`src/rtl/uart_cfg_loader.sv`:
```
// uart_cfg_loader: receives configuration bytes over a UART line into a shadow
// buffer. Once a full set of NUM_BYTES bytes is collected it is committed to
// cfg_flat on the next vsync falling edge.
//
// Ports:
//   clk, rst        - clock, synchronous active-high reset
//   rx              - asynchronous UART line (idle high, LSB first)
//   vsync           - synchronous frame sync; its falling edge commits a pending set
//   cfg_flat        - active configuration, byte k in bits [8k+7:8k]
//   commit          - one-cycle pulse when cfg_flat updates
//   rx_strobe/rx_byte - one-cycle pulse with each byte the UART accepts
//   sample_tick     - prescaler tick, one cycle every DIV clocks
//   frame_err       - sticky: bad stop bit (or parity) seen
//   overrun         - sticky: byte arrived while a full set was still pending
//
// Build option: define UART_CFG_PARITY_EN to expect an even-parity bit
// between the data bits and the stop bit.
module uart_cfg_loader #(
    parameter int unsigned NUM_BYTES       = 60,
    parameter int unsigned DIV             = 27,
    parameter int unsigned OVERSAMPLE      = 16,
    parameter int unsigned IDLE_RESET_BITS = 32
) (
    input  logic                   clk,
    input  logic                   rst,
    input  logic                   rx,
    input  logic                   vsync,
    output logic [NUM_BYTES*8-1:0] cfg_flat,
    output logic                   commit,
    output logic                   rx_strobe,
    output logic [7:0]             rx_byte,
    output logic                   sample_tick,
    output logic                   frame_err,
    output logic                   overrun
);

    localparam int unsigned PRESC_W    = $clog2(DIV);
    localparam int unsigned OS_W       = $clog2(OVERSAMPLE);
    localparam int unsigned HALF       = OVERSAMPLE / 2;
    localparam int unsigned IDX_W      = (NUM_BYTES > 1) ? $clog2(NUM_BYTES) : 1;
    localparam int unsigned IDLE_LIMIT = IDLE_RESET_BITS * OVERSAMPLE;
    localparam int unsigned IDLE_LAST  = (IDLE_LIMIT > 0) ? IDLE_LIMIT - 1 : 0;
    localparam int unsigned IDLE_W     = (IDLE_LIMIT > 0) ? $clog2(IDLE_LIMIT + 1) : 1;

    typedef enum logic [2:0] {
        S_IDLE,
        S_START,
        S_DATA,
        S_PARITY,
        S_STOP,
        S_WAIT_HIGH
    } rx_state_e;

    // Registers
    logic                          rx_meta_q, rx_sync_q;
    logic [PRESC_W-1:0]            presc_q, presc_d;
    logic                          tick_q, tick_d;
    rx_state_e                     state_q, state_d;
    logic [OS_W-1:0]               os_cnt_q, os_cnt_d;
    logic [2:0]                    bit_cnt_q, bit_cnt_d;
    logic [7:0]                    shift_q, shift_d;
    logic [7:0]                    byte_q, byte_d;
    logic                          strobe_q, strobe_d;
    logic                          frame_err_q, frame_err_d;
    logic                          overrun_q, overrun_d;
    logic [IDX_W-1:0]              idx_q, idx_d;
    logic                          pending_q, pending_d;
    logic [NUM_BYTES-1:0][7:0]     shadow_q, shadow_d;
    logic [NUM_BYTES-1:0][7:0]     cfg_q, cfg_d;
    logic                          commit_q, commit_d;
    logic                          vsync_prev_q;
    logic [IDLE_W-1:0]             idle_cnt_q, idle_cnt_d;
`ifdef UART_CFG_PARITY_EN
    logic                          par_bad_q, par_bad_d;
`endif

    logic accept_c;
    logic vsync_fall_c;

    // Free-running prescaler; tick_q is high in the cycle the count sits at DIV-1
    always_comb begin
        presc_d = (presc_q == PRESC_W'(DIV - 1)) ? '0 : presc_q + PRESC_W'(1);
        tick_d  = (presc_d == PRESC_W'(DIV - 1));
    end

    // UART receive FSM, advances only on prescaler ticks
    always_comb begin
        state_d     = state_q;
        os_cnt_d    = os_cnt_q;
        bit_cnt_d   = bit_cnt_q;
        shift_d     = shift_q;
        frame_err_d = frame_err_q;
        accept_c    = 1'b0;
`ifdef UART_CFG_PARITY_EN
        par_bad_d   = par_bad_q;
`endif
        if (tick_q) begin
            case (state_q)
                S_IDLE: begin
                    if (!rx_sync_q) begin
                        state_d  = S_START;
                        os_cnt_d = '0;
                    end
                end
                S_START: begin
                    // Re-check the line at mid start bit to reject glitches
                    if (os_cnt_q == OS_W'(HALF - 1)) begin
                        os_cnt_d  = '0;
                        bit_cnt_d = '0;
                        state_d   = rx_sync_q ? S_IDLE : S_DATA;
`ifdef UART_CFG_PARITY_EN
                        par_bad_d = 1'b0;
`endif
                    end else begin
                        os_cnt_d = os_cnt_q + OS_W'(1);
                    end
                end
                S_DATA: begin
                    if (os_cnt_q == OS_W'(OVERSAMPLE - 1)) begin
                        os_cnt_d  = '0;
                        shift_d   = {rx_sync_q, shift_q[7:1]};
                        bit_cnt_d = bit_cnt_q + 3'd1;
                        if (bit_cnt_q == 3'd7) begin
`ifdef UART_CFG_PARITY_EN
                            state_d = S_PARITY;
`else
                            state_d = S_STOP;
`endif
                        end
                    end else begin
                        os_cnt_d = os_cnt_q + OS_W'(1);
                    end
                end
`ifdef UART_CFG_PARITY_EN
                S_PARITY: begin
                    if (os_cnt_q == OS_W'(OVERSAMPLE - 1)) begin
                        os_cnt_d  = '0;
                        // Even parity: data bits plus parity bit XOR to zero
                        par_bad_d = rx_sync_q ^ (^shift_q);
                        state_d   = S_STOP;
                    end else begin
                        os_cnt_d = os_cnt_q + OS_W'(1);
                    end
                end
`endif
                S_STOP: begin
                    if (os_cnt_q == OS_W'(OVERSAMPLE - 1)) begin
                        os_cnt_d = '0;
`ifdef UART_CFG_PARITY_EN
                        if (rx_sync_q && !par_bad_q) begin
`else
                        if (rx_sync_q) begin
`endif
                            accept_c = 1'b1;
                            state_d  = S_IDLE;
                        end else begin
                            frame_err_d = 1'b1;
                            state_d     = rx_sync_q ? S_IDLE : S_WAIT_HIGH;
                        end
                    end else begin
                        os_cnt_d = os_cnt_q + OS_W'(1);
                    end
                end
                S_WAIT_HIGH: begin
                    // A low stop bit may be a break; hold off until the line idles
                    if (rx_sync_q) begin
                        state_d = S_IDLE;
                    end
                end
                default: begin
                    state_d = S_IDLE;
                end
            endcase
        end
    end

    // Byte output pulse
    always_comb begin
        strobe_d = accept_c;
        byte_d   = accept_c ? shift_q : byte_q;
    end

    // Shadow fill, commit on vsync fall, overrun and idle resynchronisation
    always_comb begin
        idx_d        = idx_q;
        pending_d    = pending_q;
        shadow_d     = shadow_q;
        cfg_d        = cfg_q;
        commit_d     = 1'b0;
        overrun_d    = overrun_q;
        idle_cnt_d   = idle_cnt_q;
        vsync_fall_c = vsync_prev_q & ~vsync;

        // Uses pending_q, so a set completing this cycle waits for the next fall
        if (vsync_fall_c && pending_q) begin
            cfg_d     = shadow_q;
            pending_d = 1'b0;
            commit_d  = 1'b1;
        end

        if (accept_c) begin
            if (pending_q) begin
                overrun_d = 1'b1;
            end else begin
                shadow_d[idx_q] = shift_q;
                if (idx_q == IDX_W'(NUM_BYTES - 1)) begin
                    idx_d     = '0;
                    pending_d = 1'b1;
                end else begin
                    idx_d = idx_q + IDX_W'(1);
                end
            end
        end

        // Long idle mid-set means the sender restarted; realign to byte 0
        if (IDLE_RESET_BITS != 0) begin
            if (state_q == S_IDLE && state_d == S_IDLE) begin
                if (tick_q && idle_cnt_q != IDLE_W'(IDLE_LIMIT)) begin
                    idle_cnt_d = idle_cnt_q + IDLE_W'(1);
                    if (idle_cnt_q == IDLE_W'(IDLE_LAST)) begin
                        idx_d = '0;
                    end
                end
            end else begin
                idle_cnt_d = '0;
            end
        end
    end

    // State registers
    always_ff @(posedge clk) begin
        if (rst) begin
            rx_meta_q    <= 1'b1;
            rx_sync_q    <= 1'b1;
            presc_q      <= '0;
            tick_q       <= 1'b0;
            state_q      <= S_IDLE;
            os_cnt_q     <= '0;
            bit_cnt_q    <= '0;
            shift_q      <= '0;
            byte_q       <= '0;
            strobe_q     <= 1'b0;
            frame_err_q  <= 1'b0;
            overrun_q    <= 1'b0;
            idx_q        <= '0;
            pending_q    <= 1'b0;
            shadow_q     <= '0;
            cfg_q        <= '0;
            commit_q     <= 1'b0;
            vsync_prev_q <= 1'b0;
            idle_cnt_q   <= '0;
`ifdef UART_CFG_PARITY_EN
            par_bad_q    <= 1'b0;
`endif
        end else begin
            rx_meta_q    <= rx;
            rx_sync_q    <= rx_meta_q;
            presc_q      <= presc_d;
            tick_q       <= tick_d;
            state_q      <= state_d;
            os_cnt_q     <= os_cnt_d;
            bit_cnt_q    <= bit_cnt_d;
            shift_q      <= shift_d;
            byte_q       <= byte_d;
            strobe_q     <= strobe_d;
            frame_err_q  <= frame_err_d;
            overrun_q    <= overrun_d;
            idx_q        <= idx_d;
            pending_q    <= pending_d;
            shadow_q     <= shadow_d;
            cfg_q        <= cfg_d;
            commit_q     <= commit_d;
            vsync_prev_q <= vsync;
            idle_cnt_q   <= idle_cnt_d;
`ifdef UART_CFG_PARITY_EN
            par_bad_q    <= par_bad_d;
`endif
        end
    end

    assign cfg_flat    = cfg_q;
    assign commit      = commit_q;
    assign rx_strobe   = strobe_q;
    assign rx_byte     = byte_q;
    assign sample_tick = tick_q;
    assign frame_err   = frame_err_q;
    assign overrun     = overrun_q;

endmodule
```
`config.mk`:
```
export PLATFORM = ihp-sg13g2
export DESIGN_NAME = uart_cfg_loader
export DESIGN_NICKNAME = d
export VERILOG_FILES = /design/src/rtl/uart_cfg_loader.sv
export SDC_FILE = /design/constraint.sdc
export NUM_CORES = 2
export LEC_CHECK = 0
export BUFFER_PORTS_ARGS = -buffer_cell sg13g2_buf_2
export CAP_MARGIN = 20
export CORE_MARGIN = 20
export CORE_UTILIZATION = 40
export CTS_CLUSTER_SIZE = 7
export DETAILED_ROUTE_END_ITERATION = 8
export MAX_ROUTING_LAYER = Metal4
export SYNTH_ARGS = -nofsm -noshare
export SYNTH_HDL_FRONTEND = slang
export SYNTH_SLANG_ARGS = --single-unit
```
`constraint.sdc`:
```
create_clock -name clk -period 1.3 [get_ports clk]
set_input_delay 0.26 -clock clk [delete_from_list [all_inputs] [get_ports clk]]
set_output_delay 0.26 -clock clk [all_outputs]
set_load 0.005 [all_outputs]
```
## Yosys cells after proc, flatten, opt, wreduce, memory -nomap -nowiden

Cells that the tools add are included.

- Register bits: 1016
- Input bits: 4
- Output and inout port bits: 493
- Logic and storage cells: 216

- Add/sub/neg operators: 5
- Magnitude comparators: 2
- Equality and inequality tests: 15
- Muxes and demuxes: 36
- Bitwise logic cells: 5
- Reductions and logical operators: 16

Operators by type and width:

| cell | number |
|---|---|
| $bwmux W480 | 1 |
| $demux W8 S6 | 1 |
| $mux W6 | 6 |
| $mux W3 | 10 |
| $pmux W3 S5 | 1 |
| $mux W4 | 3 |
| $pmux W4 S3 | 1 |
| $add A10 B1 Y10 const B | 1 |
| $eq A10 B9 Y1 const B | 1 |
| $eq A5 B5 Y1 const B | 2 |
| $ne A10 B10 Y1 const B | 1 |
| $eq A3 B3 Y1 const B | 3 |
| $mux W1 | 9 |
| $mux W8 | 1 |
| $reduce_and A4 Y1 | 2 |
| $lt A6 B7 Y1 const B | 1 |
| $add A6 B1 Y6 const B | 1 |
| $eq A6 B6 Y1 const B | 1 |
| $ge A6 B1 Y1 const B | 1 |
| $logic_not A3 Y1 | 2 |
| $ne A2 B2 Y1 const B | 3 |
| $pmux W3 S2 | 1 |
| $reduce_and A3 Y1 | 2 |
| $add A5 B1 Y5 const B | 1 |
| 15 further kinds | 23 |

## Longest topological paths before layout

- Depth after elaboration: 9
- Depth in mapped cells: 11
- Gate-level depth less buffers: 5

## Worst setup path before layout

OpenSTA, ideal clock, no wires.

- Path kind: register to register
- Start: register state_q[1]
- End: register shadow_q[139] in the netlist's numbering
- Library setup time: 126 ps
- Arrival time: 1172 ps
- Required time: 1174 ps
- Setup slack: 1 ps
- Stages on the path, launching flop included: 12
- Path buffers: 6
- Path through: dfrbpq_1 -> buf_8 -> or2_1 -> buf_4 -> buf_8 -> or2_1 -> buf_4 -> buf_8 -> nor4_2 -> buf_8 -> nand2_1 -> a21oi_1

- Cells in the longest elaborated chain, start to end: 4

Ends and longest elaborated chain:

| item | RTL line | source |
|---|---|---|
| start, declared | 58 | `rx_state_e state_q, state_d;` |
| start signal, assigned | 260 | `state_q <= state_d;` |
| $eq A3 B3 Y1 | 98 | `case (state_q)` |
| $mux W1 | 98 |  |
| $mux W1 | 97 | `if (tick_q) begin` |
| $reduce_and A2 Y1 (no line) | - |  |
| end signal, assigned | 270 | `shadow_q <= shadow_d;` |
| end, declared | 68 | `logic [NUM_BYTES-1:0][7:0] shadow_q, shadow_d;` |

No other way between the ends.
A chain may end at the register's enable or synchronous reset.

## Worst setup path in the final report

- Start: register state_q[0]
- End: register shadow_q[335] in the netlist's numbering

The elaborated chain is that of the path after synthesis.

==> flow_summary.ini <==
[die]
initial_core_util_pct = 40.5
die_area_um2 = 241000
die_h_um = 491
rows = 118
ios = 497
taps = 0
core-area_um2 = 201000
die_w_um = 491

[global_routing]
grt_overflow_total = 0
grtUsageTotal_pct = 14.0
grt_max_degree = 17
grt_pass1_vias = 37884
grt_antenna_before_repair = 0
grt_first_pass_wirelength_um = 286000

[detailed_routing]
wl_um = 195000
dr.first_iter.drc_count = 1723
ant_nets = 0
route.detailed.drc = 0
wl_per_cell_um = 29.3
vias = 35660
drtPass1Iterations = 5
drt-vias-per-instance = 5.36

[clock_network]
root_buffer = buf_16
cts.sink_count = 1016
cts_tree = done
htree_levels = 5
cts.path.max_buffers = 4
cts-buffers-inserted = 195
worst_setup_hold_path_clk_slew_ns = 0.02
clk_latency_ns = 0.41

[worst_setup_path]
cp_cell_sequence = or2_2 > buf_1 > nor3_2 > buf_8 > buf_8 > nand3_1 > buf_8 > mux2_1 > and2_1
crit_required_ns = 1.59
critPathLaunchType = flop
arrival_ns = 1.71
path_class = flop to flop
reg2reg_slack_ns = -0.12
crit_buf_inv = 4
path_max_fanout = 8
crit_slowest_cell = or2_2
critPathCaptureType = flop
path_delay_family = simple AND/OR/NAND/NOR gates
cpMostUsedCell = buf_8
slowest_delay_ns = 0.20

[pwr]
internal_power_w = 0.0661
p_sw_w = 0.0113
p_leak_nw = 6400
power.share.clock_pct = 43.9
total_power_w = 0.0775
ir_worst_vdd_mv = 37.3
pwr-share-seq_pct = 54.7
combPwrFrac_pct = 1.4
powerDensity_nw_per_um2 = 697
swShare_pct = 14.6

[sta]
rsz0062_at_grt = yes
fin_crit_ns = 1.42
setup_violations = 383
worstMarginPinSlew_ns = 0.379
maxSlewViolCount = 0
setup_slack_ns = -0.123
fmax_ghz = 0.703
setup_tns_ns = -15.33
slew_headroom_pct = 84.9
finalCritPeriodShare_pct = 109
fanout_violations = 1
final-hold-violation-count = 0
skew_ns = 0.0116

[placed_design]
port_buffers = 496
dp_hpwl_um = 150000
placed_area_um2 = 98000
gp_congestion = 0.696

[final_layout]
syn_to_final_growth_pct = 36.8
num_antenna_cells = 0
final_cell_mix = nand2_1 (1,414), tiehi (1,016), dfrbpq_1 (1,007)
stdcell_area_um2 = 111000
utilization_pct = 55.4
final_common_cell = nand2_1
drive_above_1_share_pct = 25.7
fillers = 10604
layout.nets = 6647

[logic_synthesis]
yosysSeqAreaShare_pct = 61.2
yosysWarnings = 1
synth_cell_types = 35
syn_inst = 4596
synthFlopType = dfrbpq_1
postSynthAreaPerCell_um2 = 17.7
ys_ff_latch = 1016
syn-cell-area_um2 = 81300

[flow_run]
max-cap-violations = 0

[status]
outcome = finished, violations left
violations = fanout limit, setup timing

[min_path]
min_path_type = primary input to flop
cells in the mapped netlist (15+ instances only):
master | instances | area (µm²)
buf_2 | 131 | 1190
nand3_1 | 48 | 435
buf_4 | 66 | 958
dfrbpq_1 | 1016 | 49800
buf_1 | 245 | 1780
nor4_2 | 17 | 370
nor3_1 | 18 | 163
buf_8 | 22 | 519
mux2_1 | 153 | 2780
nor2_1 | 45 | 327
nand4_1 | 28 | 305
and2_1 | 156 | 1420
and3_1 | 19 | 241
a21oi_1 | 845 | 7670
nand2_1 | 1674 | 12100
nor4_1 | 15 | 163
logic make-up (layout without fill, tap and decap cells):
family,after synthesis,count (layout),share of synthesized area (%)
other,1,1016,0.00893
buffers and inverters,477,1523,5.56
XOR/XNOR,15,15,0.268
AO/OA/AOI/OAI,862,862,9.65
multiplexers,153,153,3.41
AND/OR/NAND/NOR,2072,2072,19.9
flip-flops,1016,1016,61.2
registers in the layout, indices dropped and copies added (netlist names), 3 cells and up:
signal      cells
cfg_flat      480
shadow_q      480
idle_cnt_q     10
rx_byte         8
shift_q         8
idx_q           6
presc_q         5
os_cnt_q        4
bit_cnt_q       3
state_q         3
power by group through the flow:
stage | Sequential (W) | Combinational [W] | Clock [W]
floorplan | 0.0427 | 0.000608 | 0
global placement | 0.0427 | 0.000923 | 0
detailed placement | 0.0427 | 0.000935 | 0
CTS | 0.0424 | 0.000954 | 0.0342
global route | 0.0424 | 0.00119 | 0.0354
finish | 0.0424 | 0.00106 | 0.0340
worst register-to-register path, stage delays in order, from the launching register on:
cell and delay, ns:
dfrbpq_2 0.19, or2_2 0.20, buf_1 0.11, nor3_2 0.14, buf_8 0.13, buf_8 0.08
nand3_1 0.11, buf_8 0.13, mux2_1 0.14, and2_1 0.09
what timing repair did:
action / in CTS / in global routing
setup endpoints to repair: 482 / 559
gates resized for setup: 175 / 464
setup buffers: 29 / 34
pin swaps: 120 / 185
endpoints found under the hold margin: 2 / 0
hold buffers: 2 / 0
per-layer routing:
| layer | wire length (µm) | global-route usage (%) | vias up | share of wire [%] |
|---|---|---|---|---|
| Metal1 | - | - | 18903 | - |
| Metal2 | 105000 | 24.5 | 16251 | 54 |
| Metal3 | 87000 | 16.6 | 506 | 45 |
| Metal4 | 3580 | 0.139 | 0 | 1.8 |
| Metal5 | 0 | - | - | 0 |
through the flow:
stage / hold slack, ns / std cells / setup WS [ns]
2_1_floorplan: 0.266 / 5611 / 0.00139
3_3_place_gp: 0.278 / 6381 / -0.158
3_5_place_dp: 0.282 / 6392 / -0.426
4_1_cts: 0.0382 / 6632 / -0.0649
5_1_grt: 0.0270 / 6657 / -0.176
6_report: 0.139 / 6657 / -0.123
final timing paths:
check,start,depth (start not counted),end
setup / recovery,state_q[0],9,shadow_q[335]
hold / removal,rst,2,shadow_q[433]
setup reg to reg,state_q[0],9,shadow_q[335]
hold reg to reg,shadow_q[360],2,cfg_flat[360]
layout make-up:
cell class	count	area [µm²]	area share [%]
clock inverter	1	5.44	0.00490
clock buffer	210	9530	8.57
multi-input combinational	3102	29300	26.4
timing repair buffer	1299	15100	13.6
inverter	13	76.2	0.0685
tie	1016	7370	6.63
sequential	1016	49800	44.8
Power figures use the tool's default switching activity.
